**config.mk**
```make
export PLATFORM = asap7
export DESIGN_NAME = regfile_write_arbiter
export DESIGN_NICKNAME = d
export VERILOG_FILES = /design/src/rtl/regfile_write_arbiter.sv
export SDC_FILE = /design/constraint.sdc
export NUM_CORES = 1
export LEC_CHECK = 0
export BUFFER_PORTS_ARGS = -buffer_cell BUFx2_ASAP7_75t_R
export CELL_PAD_IN_SITES_DETAIL_PLACEMENT = 0
export CELL_PAD_IN_SITES_GLOBAL_PLACEMENT = 1
export CORE_ASPECT_RATIO = 0.9
export CORE_MARGIN = 1
export CORE_UTILIZATION = 41
export CORNER = TC
export CTS_CLUSTER_DIAMETER = 20
export DETAILED_ROUTE_END_ITERATION = 10
export PLACE_DENSITY = 0.85
export REMOVE_ABC_BUFFERS = 1
export SETUP_SLACK_MARGIN = 30.0
export SYNTH_ARGS = -nofsm -noshare
export SYNTH_HDL_FRONTEND = slang
export SYNTH_SLANG_ARGS = --single-unit
```
**constraint.sdc**
```tcl
# times in ps, capacitances in fF
create_clock -name Clk -period 350 [get_ports Clk]
set_clock_uncertainty 15 [all_clocks]
set_input_delay 17.5 -clock Clk [delete_from_list [all_inputs] [get_ports Clk]]
set_output_delay 17.5 -clock Clk [all_outputs]
set_load 1 [all_outputs]
```
**src/rtl/regfile_write_arbiter.sv**
```systemverilog
//==============================================================================
// Module  : regfile_write_arbiter
// Brief   : Two-requester register-file write arbiter with post-reset clear
//           sequence, round-robin conflict resolution and conflict counter.
// Rev     : 1.0
//==============================================================================
`default_nettype none

module regfile_write_arbiter #(
    parameter int CLEAR_EN = 1,
    parameter int CNT_W    = 16
) (
    input  logic             Clk,
    input  logic             Reset_n,
    input  logic             A_valid,
    input  logic [4:0]       A_rw,
    input  logic [63:0]      A_data,
    output logic             A_ready,
    input  logic             B_valid,
    input  logic [4:0]       B_rw,
    input  logic [63:0]      B_data,
    output logic             B_ready,
    output logic             RegWr,
    output logic [4:0]       RW,
    output logic [63:0]      BusW,
    output logic             Busy,
    output logic [CNT_W-1:0] Conflict_cnt
);

    localparam logic [0:0]       c_ST_CLEAR  = 1'b0;
    localparam logic [0:0]       c_ST_RUN    = 1'b1;
    localparam logic [0:0]       c_ST_RESET  = (CLEAR_EN != 0) ? c_ST_CLEAR : c_ST_RUN;
    localparam logic [4:0]       c_LAST_IDX  = 5'd30;
    localparam logic [4:0]       c_ZERO_REG  = 5'd31;
    localparam logic [CNT_W-1:0] c_CNT_MAX   = {CNT_W{1'b1}};

    logic [0:0]       r_state;
    logic [0:0]       w_state_nxt;
    logic [4:0]       r_idx;
    logic             r_last_b;
    logic             r_regwr;
    logic [4:0]       r_rw;
    logic [63:0]      r_busw;
    logic [CNT_W-1:0] r_cnt;

    logic             w_run;
    logic             w_busy;
    logic             w_grant_a;
    logic             w_grant_b;
    logic             w_xfer_a;
    logic             w_xfer_b;

    // State register
    always_ff @(posedge Clk or negedge Reset_n) begin
        if (!Reset_n) begin
            r_state <= c_ST_RESET;
        end else begin
            r_state <= w_state_nxt;
        end
    end

    // Next-state logic
    always_comb begin
        w_state_nxt = r_state;
        case (r_state)
            c_ST_CLEAR: if (r_idx == c_LAST_IDX) w_state_nxt = c_ST_RUN;
            default:    w_state_nxt = c_ST_RUN;
        endcase
    end

    // Output logic; ready is gated by Reset_n so it falls as soon as reset asserts
    always_comb begin
        w_busy    = (r_state == c_ST_CLEAR);
        w_run     = (r_state == c_ST_RUN) && Reset_n;
        w_grant_a = A_valid && (!B_valid || r_last_b);
        w_grant_b = B_valid && (!A_valid || !r_last_b);
        w_xfer_a  = w_run && w_grant_a;
        w_xfer_b  = w_run && w_grant_b;
    end

    // r_last_b records the most recent winner; reset value 1 lets A win first
    always_ff @(posedge Clk or negedge Reset_n) begin
        if (!Reset_n) begin
            r_idx    <= 5'd0;
            r_last_b <= 1'b1;
            r_regwr  <= 1'b0;
            r_rw     <= 5'd0;
            r_busw   <= 64'd0;
        end else if (r_state == c_ST_CLEAR) begin
            r_idx    <= r_idx + 5'd1;
            r_regwr  <= 1'b1;
            r_rw     <= r_idx;
            r_busw   <= 64'd0;
        end else if (w_xfer_a) begin
            r_last_b <= 1'b0;
            r_regwr  <= (A_rw != c_ZERO_REG);
            r_rw     <= A_rw;
            r_busw   <= A_data;
        end else if (w_xfer_b) begin
            r_last_b <= 1'b1;
            r_regwr  <= (B_rw != c_ZERO_REG);
            r_rw     <= B_rw;
            r_busw   <= B_data;
        end else begin
            r_regwr  <= 1'b0;
        end
    end

    always_ff @(posedge Clk or negedge Reset_n) begin
        if (!Reset_n) begin
            r_cnt <= '0;
        end else if ((r_state == c_ST_RUN) && A_valid && B_valid && (r_cnt != c_CNT_MAX)) begin
            r_cnt <= r_cnt + 1'b1;
        end
    end

    assign A_ready      = w_xfer_a;
    assign B_ready      = w_xfer_b;
    assign Busy         = w_busy;
    assign RegWr        = r_regwr;
    assign RW           = r_rw;
    assign BusW         = r_busw;
    assign Conflict_cnt = r_cnt;

endmodule

`default_nettype wire

```
# Yosys cells after proc, flatten, opt, wreduce, memory -nomap -nowiden
# Index checks and enable logic that the tools add are counted.
dict set report word_totals {
  ff_bits 93
  out_inout_bits 89
}
dict set report classes {
  addsub 2
  n_eq_ne 5
  mux 13
  n_bitwise 1
  reduce_logical 15
}
# operator n
set op_table {}
lappend op_table {{64-bit two-way mux} 3}
lappend op_table {{16-bit by 1-bit adder with 16-bit output, second input constant} 1}
lappend op_table {{16-bit inequality test, second input constant} 1}
lappend op_table {{5-bit two-way mux} 3}
lappend op_table {{5-bit inequality test, second input constant} 2}
lappend op_table {{1-bit logical AND} 8}
lappend op_table {{1-bit two-way mux} 7}
lappend op_table {{5-bit by 1-bit adder with 5-bit output, second input constant} 1}
lappend op_table {{5-bit == test, second input constant} 1}
lappend op_table {{1-bit logical NOT} 3}
lappend op_table {{3-bit inequality test, second input constant} 1}
lappend op_table {{1-bit logical OR} 2}
lappend op_table {{2-bit AND reduction} 1}
lappend op_table {{2-bit nonzero test} 1}
lappend op_table {{1-bit inverter} 1}

# Logic depth before layout (Yosys ltp)
# Gate-level depths: netlist (run 1).
dict set report depth {
  word_depth 7
  mapped_depth 8
  depth_no_buf 5
}

# Least setup slack after synthesis (run 1)
# Ideal clock, no wire load.
dict set report synth_path {
  path_kind {reg2reg}
  startpoint {register r_state}
  endpoint {register r_busw[18], in the netlist BusW[18]}
  setup_ps 27.7
  arrival_ps 247.8
  required_time_ps 307.3
  slack_ps 59.5
  path_stages_with_launch 7
  path_buffers 2
  period_less_slack_ps 290.5
  path_cell_list {DFFASRHQNx1 -> INVx1 -> OA211x2 -> BUFx3 -> BUFx2 -> AO31x2 -> AOI22x1}
}
dict set report synth_via {
  elab_chain_cells 4
  word_cells_on_any_way 6
  classes_between {eq/ne (1); mux (2); reduce/logical (3)}
}
# element line
set synth_lines {}
lappend synth_lines {{start: declaration} 37} ;# logic [0:0] r_state;
lappend synth_lines {{start signal: assignment} 56} ;# r_state <= c_ST_RESET;
lappend synth_lines {{start signal: assignment} 58} ;# r_state <= w_state_nxt;
lappend synth_lines {{1-bit logical AND} 74} ;# w_run = (r_state == c_ST_RUN) && Reset_n;
lappend synth_lines {{1-bit logical AND} 77} ;# w_xfer_a = w_run && w_grant_a;
lappend synth_lines {{64-bit two-way mux} 94} ;# end else if (w_xfer_a) begin
lappend synth_lines {{64-bit two-way mux} 89} ;# end else if (r_state == c_ST_CLEAR) begin
lappend synth_lines {{end signal: assignment} 98} ;# r_busw <= A_data;
lappend synth_lines {{end signal: assignment} 103} ;# r_busw <= B_data;
lappend synth_lines {{end: declaration} 43} ;# logic [63:0] r_busw;
# Several ways; a longest one is shown, not always the timed one.
# A chain may end at the register's enable or synchronous reset.

# Worst setup path after layout (run 1)
dict set report layout_path {
  startpoint {register r_state}
  endpoint {register r_rw[2], in the netlist RW[2]}
}
dict set report layout_via {
  elab_chain_cells 4
  word_cells_on_any_way 6
  classes_between {eq/ne (1); mux (2); reduce/logical (3)}
}
# element line
set layout_lines {}
lappend layout_lines {{1-bit logical AND} 74}
lappend layout_lines {{1-bit logical AND} 77}
lappend layout_lines {{5-bit two-way mux} 94}
lappend layout_lines {{5-bit two-way mux} 89}
lappend layout_lines {{end signal: assignment} 92} ;# r_rw <= r_idx;
lappend layout_lines {{end signal: assignment} 97} ;# r_rw <= A_rw;
lappend layout_lines {{end signal: assignment} 102} ;# r_rw <= B_rw;
lappend layout_lines {{end: declaration} 42} ;# logic [4:0] r_rw;
# Several ways; a longest one is shown, not always the timed one.

==> run summary, run 1 <==
final layout net count = 1372
Finished Layout Cells = 1335
Hold EP = BusW[43]
Clock Tree Root = BUFx4
main flop type after synthesis = DFFASRHQNx1
Vert. Die Dim = 15.8 microns
antenna-violating nets left = 0
RSZ-0062 raised after global routing = yes
Crit Path Class = reg -> reg
hold path start = A_data[43]
ratio of final minimum period to clock period = 106%
Final HPWL DP = 1530 microns
fin area = 136 sq um
GRT Overall Usage = 10.2%
Cell variety after synth = 35
Core ar. = 206 sq um
Worst R2R End = RW[2]
share of cells above drive strength 1 = 56.9%
drt initial violations = 129
DR WL/cell = 1.91 microns
vias in the first global route = 7531
first-pass GRT wire length = 3610 microns
Critical Path Fanout Max = 64
worst slew pin tran = 262 ps
Max Freq = 2700 MHz
synthesized instance count = 581
WP data required = 387 ps
flops & latches, synth = 93
dpl cells = 976
CTS buffer count = 9
WL M2 = 846 microns
final setup fails = 5
Clock Latency Late Sink = 65 ps
mean instance size in the synthesized netlist = 0.149 sq um
R2R depth = 7
Slew headroom = 18.1%
Ports = 231
DR vias/cell = 6.21
reg-to-reg slack, setup = -20 ps
CTS H-tree depth = 3
drt pass-1 iters = 4
CTS tree = built
IO Port Bufs = 230
failing checks = negative setup slack
n_diodes = 0
post-synthesis async set-or-reset flop share = 100%
max-slew violation count = 0
Worst R2R Start = r_state
Worst setup EP type = flip-flop
grt total ovfl = 0
routed wl M4 = 366 microns
M3 WL = 1200 microns
total number of vias = 8289
pwr dens = 7350 nW/um^2
Clk pin slew, worst setup/hold paths = 29 ps
endpoints failing hold = 0
CP Launch Type = flip-flop
most common cell after layout, fill and taps aside = BUFx2
gpl congestion = 0.564
outcome = finished, violations left
Worst EP arrival = 407 ps
min Tclk post-route = 370 ps
HP Class = in -> reg
worst-case clock buffer depth = 2
chip width = 17.3 microns
Mapped Area = 86.7 sq um
number of max-cap violations = 0
Power, Total = 1.00 mW
CTS sink cnt = 93
VDD IR-drop max = 3170 uV
most frequent cells in the layout = BUFx2 (563), INVx1 (159), DFFASRHQNx1 (93), TIEHIx1 (93), NAND2x1 (67)
Die ar. = 274 sq um
setup slack after layout = -20.3 ps
Cell Rows = 50
Worst Hold Depth = 6
final core utilization = 66.0%
Yosys warnings = 1
largest net degree at the start of global routing = 65
area grow syn2layout = 57.1%
post-synthesis sequential area ratio = 40.7%
aggregate routed wire length = 2550 microns
DP Area = 109 sq um
leakage power = 99.1 nW
DRC = 0
Initial Util = 42.0%
fill count = 986
-- worst max-delay path: stages (launching register included) --
cell         delay [ps]
DFFASRHQNx1          66
BUFx3                23
BUFx3                21
NOR2x1               18
BUFx10               34
INVx2                56
OA22x2               36
BUFx2                17
-- metal layers --
metal	vias to the layer above	global-route usage, %	share of wire (%)
M7	-	0	0
M6	0	0	0
M5	0	3.48	5.3
M4	138	5.25	14
M3	668	19.8	47
M2	4372	21.9	33
M1	3111	-	-
-- state kept, by name, indices dropped and copies added (netlist names) --
name          cells
RW                5
r_idx             5
BusW             64
r_last_b          1
RegWr             1
r_state           1
Conflict_cnt     16
-- where the power goes --
part           switching [mW]  internal, mW  total (mW)  leakage, nW
clock                   0.109         0.101       0.210         2.54
sequential             0.0463         0.344       0.390         17.2
combinational           0.183         0.219       0.401         79.4
total                   0.338         0.663        1.00         99.1
-- synthesized netlist by cell type, types with 2 or more instances --
library cell | instances | area share, %
OR3x1 | 5 | 0.50
AND5x1 | 2 | 0.27
AOI22x1 | 64 | 11
AO31x2 | 65 | 17
OAI22x1 | 3 | 0.50
NOR2x1 | 4 | 0.40
XNOR2x2 | 15 | 2.8
AO21x1 | 9 | 0.91
OR2x2 | 6 | 0.61
AND2x2 | 5 | 0.50
BUFx2 | 30 | 2.5
NAND2x1 | 67 | 6.8
INVx1 | 161 | 8.1
OAI21x1 | 3 | 0.40
AND4x1 | 4 | 0.47
OA211x2 | 2 | 0.27
DFFASRHQNx1 | 93 | 41
AND3x1 | 4 | 0.40
BUFx6f | 2 | 0.34
AO221x1 | 4 | 0.67
OR5x1 | 6 | 0.81
BUFx12f | 2 | 0.61
BUFx3 | 5 | 0.50
OR4x1 | 7 | 0.82
AOI211x1 | 2 | 0.40
OA22x2 | 2 | 0.34
-- area by class of cell --
cell class | instances | area, sq um | share of cell area [%]
clock buffer | 15 | 1.88 | 1.38
inverter | 162 | 7.17 | 5.27
multi-input combinational | 285 | 40.7 | 29.9
tie | 93 | 4.07 | 2.99
sequential | 93 | 35.3 | 25.9
tap | 100 | 2.92 | 2.14
clock inverter | 1 | 0.0875 | 0.0642
timing repair buffer | 586 | 44.1 | 32.4
-- logic make-up (layout without fill, tap and decap cells) --
kind of cell | after synthesis | count (layout) | synth area share [%]
buffers and inverters | 202 | 764 | 12.3
AOI/OAI and AO/OA | 157 | 157 | 32.1
and+or+nand+nor | 112 | 112 | 11.9
DFF | 93 | 93 | 40.7
xor gates and xnor gates | 16 | 16 | 2.96
other | 1 | 93 | 0.0505
-- what timing repair did --
| item | in CTS | in global routing |
|---|---|---|
| pin swaps | 1 | 2 |
| hold endpoints to repair | 164 | 71 |
| setup buffers | 5 | 4 |
| hold buffers | 203 | 131 |
| endpoints found under the setup margin | 2 | 25 |
| gates resized for setup | 5 | 7 |
-- worst max-delay path by stage --
stage | start | to | slack [ps] | depth (start not counted)
6_report | r_state | RW[2] | -20 | 7
5_1_grt | r_state | RW[1] | -28 | 7
4_1_cts | r_state | B_ready | 26 | 5
3_5_place_dp | r_last_b | BusW[50] | 44 | 6
3_3_place_gp | r_state | BusW[30] | 46 | 5
2_1_floorplan | r_state | RW[1] | -308 | 3
-- per-stage QoR --
step | TNS [ps] | setup WS, ps | hold WS, ps
final | -72.6 | -20.3 | 4.64
after global routing | -114 | -28.4 | 1.64
after CTS | 0 | 26.1 | -43.0
after detailed placement | 0 | 44.0 | 6.83
after global placement | 0 | 45.9 | 7.22
after floorplan | -14313 | -308 | -24.2
Power figures use the tool's default switching activity.
==> run 2: changes to the inputs <==
--- a/config.mk
+++ b/config.mk
@@ -10,11 +10,13 @@
 export CELL_PAD_IN_SITES_GLOBAL_PLACEMENT = 1
 export CORE_ASPECT_RATIO = 0.9
 export CORE_MARGIN = 1
-export CORE_UTILIZATION = 41
+export CORE_UTILIZATION = 42
 export CORNER = TC
+export CTS_BUF_LIST = BUFx8_ASAP7_75t_R
 export CTS_CLUSTER_DIAMETER = 20
 export DETAILED_ROUTE_END_ITERATION = 10
-export PLACE_DENSITY = 0.85
+export HOLD_SLACK_MARGIN = 8.0
+export PLACE_DENSITY = 0.87
 export REMOVE_ABC_BUFFERS = 1
 export SETUP_SLACK_MARGIN = 30.0
 export SYNTH_ARGS = -nofsm -noshare
==> constraint.sdc (replaced) <==
# times in ps, capacitances in fF
create_clock -name Clk -period 350 [get_ports Clk]
set_clock_uncertainty 15 [all_clocks]
set_input_delay 70 -clock Clk [delete_from_list [all_inputs] [get_ports Clk]]
set_output_delay 70 -clock Clk [all_outputs]
set_load 1 [all_outputs]
==> run summary, run 2 (synthesized netlist as in run 1, its figures left out) <==
WL M2 = 769 microns (was 846 microns)
worst slew pin tran = 248 ps (was 262 ps)
leakage power = 74.4 nW (was 99.1 nW)
largest net degree at the start of global routing = 66 (was 65)
ratio of final minimum period to clock period = 90.3% (was 106%)
crit path to = A_ready (was RW[2])
share of cells above drive strength 1 = 41.0% (was 56.9%)
CTS tree = built (unchanged)
Finished Layout Cells = 1003 (was 1335)
GRT Overall Usage = 9.38% (was 10.2%)
area of the multi-input gates = 40.7 sq um (unchanged)
Initial Util = 42.6% (was 42.0%)
VDD IR-drop max = 3070 uV (was 3170 uV)
vias in the first global route = 6198 (was 7531)
number of max-cap violations = 0 (unchanged)
grt total ovfl = 0 (unchanged)
M3 WL = 864 microns (was 1200 microns)
Worst R2R Start = r_state (unchanged)
IO Port Bufs = 230 (unchanged)
final core utilization = 55.2% (was 66.0%)
antenna-violating nets left = 0 (unchanged)
Sequential Area = 35.3 sq um (unchanged)
area grow syn2layout = 29.4% (was 57.1%)
drt initial violations = 146 (was 129)
Max Freq = 3160 MHz (was 2700 MHz)
Cell Rows = 50 (unchanged)
pwr dens = 8290 nW/um^2 (was 7350 nW/um^2)
gpl congestion = 0.575 (was 0.564)
total number of vias = 6537 (was 8289)
most common cell after layout, fill and taps aside = BUFx2 (unchanged)
Vert. Die Dim = 15.6 microns (was 15.8 microns)
aggregate routed wire length = 2080 microns (was 2550 microns)
min Tclk post-route = 316 ps (was 370 ps)
routed wl M4 = 326 microns (was 366 microns)
Largest register FFs = 64 (unchanged)
endpoints failing hold = 0 (unchanged)
drt pass-1 iters = 3 (was 4)
Clock Latency Late Sink = 56 ps (was 65 ps)
dpl cells = 979 (was 976)
fill count = 1097 (was 986)
DRC = 0 (unchanged)
CTS sink cnt = 93 (unchanged)
outcome = completed (was finished, violations left)
Clock Tree Root = BUFx8 (was BUFx4)
Final HPWL DP = 1560 microns (was 1530 microns)
n_diodes = 0 (unchanged)
Crit Path Class = reg -> out (was reg -> reg)
CP Launch Type = flip-flop (unchanged)
DR WL/cell = 2.07 microns (was 1.91 microns)
R2R depth = 7 (unchanged)
Core ar. = 203 sq um (was 206 sq um)
Worst setup EP type = output port (was flip-flop)
crit path launch = r_state (unchanged)
Critical Path Fanout Max = 3 (was 64)
Die ar. = 268 sq um (was 274 sq um)
Slew headroom = 22.4% (was 18.1%)
final layout net count = 1040 (was 1372)
final setup fails = 0 (was 5)
first-pass GRT wire length = 3200 microns (was 3610 microns)
Worst EP arrival = 231 ps (was 407 ps)
WP data required = 265 ps (was 387 ps)
DR vias/cell = 6.52 (was 6.21)
Ports = 231 (unchanged)
chip width = 17.1 microns (was 17.3 microns)
most frequent cells in the layout = BUFx2 (229), INVx1 (160), DFFASRHQNx1 (93), TIEHIx1 (93), NAND2x1 (67) (was BUFx2 (563), INVx1 (159), DFFASRHQNx1 (93), TIEHIx1 (93), NAND2x1 (67))
Worst R2R End = BusW[21] (was RW[2])
max-slew violation count = 0 (unchanged)
reg-to-reg slack, setup = 36 ps (was -20 ps)
Clk pin slew, worst setup/hold paths = 20 ps (was 29 ps)
CTS H-tree depth = 3 (unchanged)
worst-case clock buffer depth = 2 (unchanged)
HP Class = in -> reg (unchanged)
RSZ-0062 raised after global routing = yes (unchanged)
CTS buffer count = 9 (unchanged)
==> run 2: cell types whose count changed in the layout (fill, tap and decap cells not counted), sizes merged <==
cell / delta
BUF: -336
CKINVDC: +1
INV: +3
==> run 2: routing by layer <==
layer	vias to the layer above	GRT usage, %	part of all wire (%)
M4	121	6.59	16
M2	3472	20.9	37
M7	-	0	0
M5	0	3.49	5.7
M6	0	0	0
M3	497	15.9	42
M1	2447	-	-
==> run 2: worst min-delay path by stage <==
| stage | from | endpoint | slack (ps) | depth (start not counted) |
|---|---|---|---|---|
| 6_report | A_data[22] | BusW[22] | 20 | 3 |
| 5_1_grt | A_data[47] | BusW[47] | 18 | 3 |
| 4_1_cts | A_data[22] | BusW[22] | 20 | 3 |
| 3_5_place_dp | BusW[36] | BusW[36] | 42 | 1 |
| 3_3_place_gp | BusW[5] | BusW[5] | 42 | 1 |
| 2_1_floorplan | Reset_n | r_last_b | 28 | 0 |
==> run 2: metrics by stage <==
stage	hold slack [ps]	setup TNS [ps]	instance area [sq um]	power (mW)	worst slack (ps)
after floorplan	28.3	-14392	87.2	0.581	-308
after global placement	41.8	0	109	0.706	27.1
after detailed placement	41.8	0	109	0.709	24.6
after CTS	19.8	0	112	0.934	26.7
after global routing	18.0	0	112	0.962	23.1
final	20.5	0	112	0.930	33.9
==> run 2: critical path, cell delays in order, from the launching register on <==
cell and delay (ps):
DFFASRHQNx1 71, BUFx3 28, OR4x2 45, INVx3 12
BUFx6f 18
==> run 2: power breakdown <==
group	total (mW)	internal, mW	switching (mW)
Sequential	0.390	0.345	0.0451
Clock	0.227	0.113	0.114
Combinational	0.313	0.156	0.157
Total	0.930	0.614	0.316
==> run 2: repair_timing <==
| item | in CTS | in global routing |
|---|---|---|
| hold buffers | 2 | 0 |
| gates cloned | 0 | 0 |
| gates resized for setup | 1 | 4 |
| endpoints found under the hold margin | 3 | 0 |
| pin swaps | 1 | 2 |
| setup endpoints to repair | 2 | 20 |
| setup buffers | 5 | 1 |
==> run 2: cell type report <==
class / instances / share of cell area [%]
clock buffer: 11 / 1.72
clock inverter: 5 / 0.533
inverter: 162 / 6.35
multi-input combinational: 285 / 36.3
sequential: 93 / 31.4
tap: 100 / 2.60
tie: 93 / 3.63
timing repair buffer: 254 / 17.5
==> run 3: changes to the inputs <==
--- a/config.mk
+++ b/config.mk
@@ -5,18 +5,19 @@
 export SDC_FILE = /design/constraint.sdc
 export NUM_CORES = 1
 export LEC_CHECK = 0
+export ABC_AREA = 1
 export BUFFER_PORTS_ARGS = -buffer_cell BUFx2_ASAP7_75t_R
 export CELL_PAD_IN_SITES_DETAIL_PLACEMENT = 0
 export CELL_PAD_IN_SITES_GLOBAL_PLACEMENT = 1
 export CORE_ASPECT_RATIO = 0.9
 export CORE_MARGIN = 1
-export CORE_UTILIZATION = 42
+export CORE_UTILIZATION = 41
 export CORNER = TC
 export CTS_BUF_LIST = BUFx8_ASAP7_75t_R
 export CTS_CLUSTER_DIAMETER = 20
 export DETAILED_ROUTE_END_ITERATION = 10
 export HOLD_SLACK_MARGIN = 8.0
-export PLACE_DENSITY = 0.87
+export PLACE_DENSITY = 0.85
 export REMOVE_ABC_BUFFERS = 1
 export SETUP_SLACK_MARGIN = 30.0
 export SYNTH_ARGS = -nofsm -noshare
==> constraint.sdc (replaced) <==
# times in ps, capacitances in fF
create_clock -name Clk -period 300 [get_ports Clk]
set_clock_uncertainty 15 [all_clocks]
set_input_delay 60 -clock Clk [delete_from_list [all_inputs] [get_ports Clk]]
set_output_delay 60 -clock Clk [all_outputs]
set_load 1 [all_outputs]
==> run summary, run 3 <==
Yosys warnings = 1 (unchanged)
ratio of final minimum period to clock period = 101%
largest net degree at the start of global routing = 70 (was 66)
Clock Tree Root = BUFx8 (unchanged)
RSZ-0062 raised after global routing = yes (unchanged)
first-pass GRT wire length = 3570 microns (was 3200 microns)
Final HPWL DP = 1660 microns (was 1560 microns)
Vert. Die Dim = 16.3 microns (was 15.6 microns)
Worst path most repeated cell = OAI21x1
most frequent cells in the layout = BUFx2 (234), OAI21x1 (140), INVx1 (97) (was BUFx2 (229), INVx1 (160), DFFASRHQNx1 (93), TIEHIx1 (93), NAND2x1 (67))
Sequential Area = 35.3 sq um (unchanged)
Power, Total = 1.26 mW (was 930 uW)
final setup fails = 3 (was 0)
CP max-delay cell = DFFASRHQNx1 (unchanged)
R2R depth = 5 (was 7)
synthesized instance count = 713 (was 581)
Worst setup EP type = flip-flop (was output port)
Die ar. = 291 sq um (was 268 sq um)
DR vias/cell = 6.27 (was 6.52)
Worst path depth = 5 (was 4)
endpoints failing hold = 0 (unchanged)
min Tclk post-route = 304 ps
outcome = finished, violations left (was completed)
dpl ws = 16.5 ps (was 24.6 ps)
buffers plus inverters on the worst setup path = 1 (was 3)
number of max-cap violations = 0 (unchanged)
leakage power = 99.7 nW (was 74.4 nW)
main flop type after synthesis = DFFASRHQNx1 (unchanged)
Core ar. = 222 sq um (was 203 sq um)
Cell variety after synth = 28 (was 35)
drt initial violations = 80 (was 146)
CTS buffer count = 9 (unchanged)
vias in the first global route = 7128 (was 6198)
setup slack after layout = -4.40 ps (was 33.9 ps)
flops & latches, synth = 93 (unchanged)
final core utilization = 57.3% (was 55.2%)
worst slew pin tran = 217 ps (was 248 ps)
aggregate routed wire length = 2350 microns (was 2080 microns)
Slew headroom = 32.2% (was 22.4%)
DP Area = 115 sq um (was 109 sq um)
failing checks = negative setup slack
Slowest Stage Delay on Critical Path = 66 ps (was 71 ps)
Crit Path Class = reg -> reg (was reg -> out)
Worst Hold Depth = 3 (unchanged)
Critical Path Fanout Max = 69 (was 3)
DRC = 0 (unchanged)
Min Hold Slack = 9.59 ps (was 20.5 ps)
CTS tree = built (unchanged)
WP data required = 319 ps (was 265 ps)
share of cells above drive strength 1 = 43.6% (was 41.0%)
gpl congestion = 0.538 (was 0.575)
fill count = 1277 (was 1097)
Ports = 231 (unchanged)
Synth area leaders = DFFASRHQNx1 (38%), OAI21x1 (18%), NAND2x1 (8.6%), AND2x2 (7.3%), AO21x1 (6.4%) (was DFFASRHQNx1 (41%), AO31x2 (17%), AOI22x1 (11%), INVx1 (8.1%), NAND2x1 (6.8%))
Max Freq = 3290 MHz
HP Class = in -> reg (unchanged)
chip width = 17.9 microns (was 17.1 microns)
CTS sink cnt = 93 (unchanged)
post-synthesis async set-or-reset flop share = 100% (unchanged)
post-synthesis sequential area ratio = 37.9% (was 40.7%)
n_diodes = 0 (unchanged)
fin area = 127 sq um (was 112 sq um)
GRT Overall Usage = 9.52% (was 9.38%)
final layout net count = 1212 (was 1040)
Worst EP arrival = 324 ps (was 231 ps)
worst-path cell chain = AOI21x1, BUFx8, AO21x1, OAI21x1, OAI21x1 (was BUFx3, OR4x2, INVx3, BUFx6f)
area grow syn2layout = 36.8% (was 29.4%)
most common cell after layout, fill and taps aside = BUFx2 (unchanged)
total number of vias = 7388 (was 6537)
Synth top area share = 37.9% (was 40.7%)
top-count cell post-synth = OAI21x1 (was INVx1)
Clk pin slew, worst setup/hold paths = 20 ps (about the same)
IO Port Bufs = 230 (unchanged)
DR WL/cell = 1.99 microns (was 2.07 microns)
grt total ovfl = 0 (unchanged)
commonest cells in the synthesized netlist = OAI21x1 (140), INVx1 (99), DFFASRHQNx1 (93), NAND2x1 (92), AND2x2 (78) (was INVx1 (161), DFFASRHQNx1 (93), NAND2x1 (67), AO31x2 (65), AOI22x1 (64))
pwr dens = 9930 nW/um^2 (was 8290 nW/um^2)
delay-heaviest family, CP = compound AO/OA/AOI/OAI gates (was flip-flops)
Clock Latency Late Sink = 55 ps (was 56 ps)
VDD IR-drop max = 4080 uV (was 3070 uV)
antenna-violating nets left = 0 (unchanged)
Initial Util = 41.9% (was 42.6%)
Synth area leader = DFFASRHQNx1 (unchanged)
CTS H-tree depth = 3 (unchanged)
max-slew violation count = 0 (unchanged)
area of the multi-input gates = 50.3 sq um (was 40.7 sq um)
Largest register FFs = 64 (unchanged)
drt pass-1 iters = 4 (was 3)
Mapped Area = 93.1 sq um (was 86.7 sq um)
mean instance size in the synthesized netlist = 0.131 sq um (was 0.149 sq um)
Cell Rows = 52 (was 50)
CP Launch Type = flip-flop (unchanged)
worst-case clock buffer depth = 2 (unchanged)
run 3: cell types whose count changed after synthesis, sizes merged, moves of 28 or more:
cell   previous run  this run
OAI21             3       140
AND2              5        80
AO31             65         0
AOI22            64         0
INV             162       101
AO21              9        68
NOR2              4        37
NAND2            67        95
run 3: final cells by class:
type / instances / share of cell area [%]
multi-input cells: 468 / 39.5
tie cells: 93 / 3.20
clock inverters: 5 / 0.344
clock buffers: 10 / 1.37
inverters: 101 / 3.55
repair buffers: 304 / 21.9
well taps: 104 / 2.38
flip-flops and latches: 93 / 27.7
run 3: timing repair:
item / 4_1_cts / 5_1_grt
hold endpoints to repair: 6 / 2
gates cloned: 7 / 7
setup buffers: 11 / 12
setup endpoints to repair: 47 / 89
pin swaps: 1 / 18
gates resized for setup: 28 / 73
hold buffers: 6 / 2
run 3: logic make-up (layout without fill, tap and decap cells):
kind of cell	count (synthesis)	count (layout)	synth area share, %
AND/OR/NAND/NOR	232	232	23.3
flip-flops	93	93	37.9
AO/OA/AOI/OAI	225	225	26.1
buffers and inverters	151	420	10.8
other	1	93	0.0470
XOR/XNOR	11	11	1.91
run 3: worst min-delay path: cells and delay by family:
family	cells	cell delay (ps)
buffers and inverters	1	16
AO/OA/AOI/OAI	2	20
run 3: final timing paths:
check,startpoint,endpoint,slack [ps]
min reg2reg,Conflict_cnt[15],Conflict_cnt[15],46
max in group asynchronous,Reset_n,r_last_b,184
max,r_last_b,BusW[62],-4
min in group asynchronous,Reset_n,Conflict_cnt[11],18
max reg2reg,r_last_b,BusW[62],-4
min,A_data[35],BusW[35],10
run 3: metal layers:
metal	GRT usage (%)	up-vias	wire, microns
M6	0	0	0
M2	20.9	3948	850
M3	17.7	459	1080
M1	-	2855	-
M5	3.39	0	124
M4	4.96	126	291
M7	0	-	0
run 3: metrics by stage:
step           cells  TNS [ps]
6_report        1178     -12.5
5_1_grt         1178     -8.60
4_1_cts         1157         0
2_1_floorplan    755    -42150
3_3_place_gp    1118         0
3_5_place_dp    1118         0
run 3: where the power goes:
group          leakage, nW  internal, mW  switching (mW)
Clock                 2.90         0.122           0.134
Combinational         80.7         0.266           0.309
Sequential            16.1         0.402          0.0314
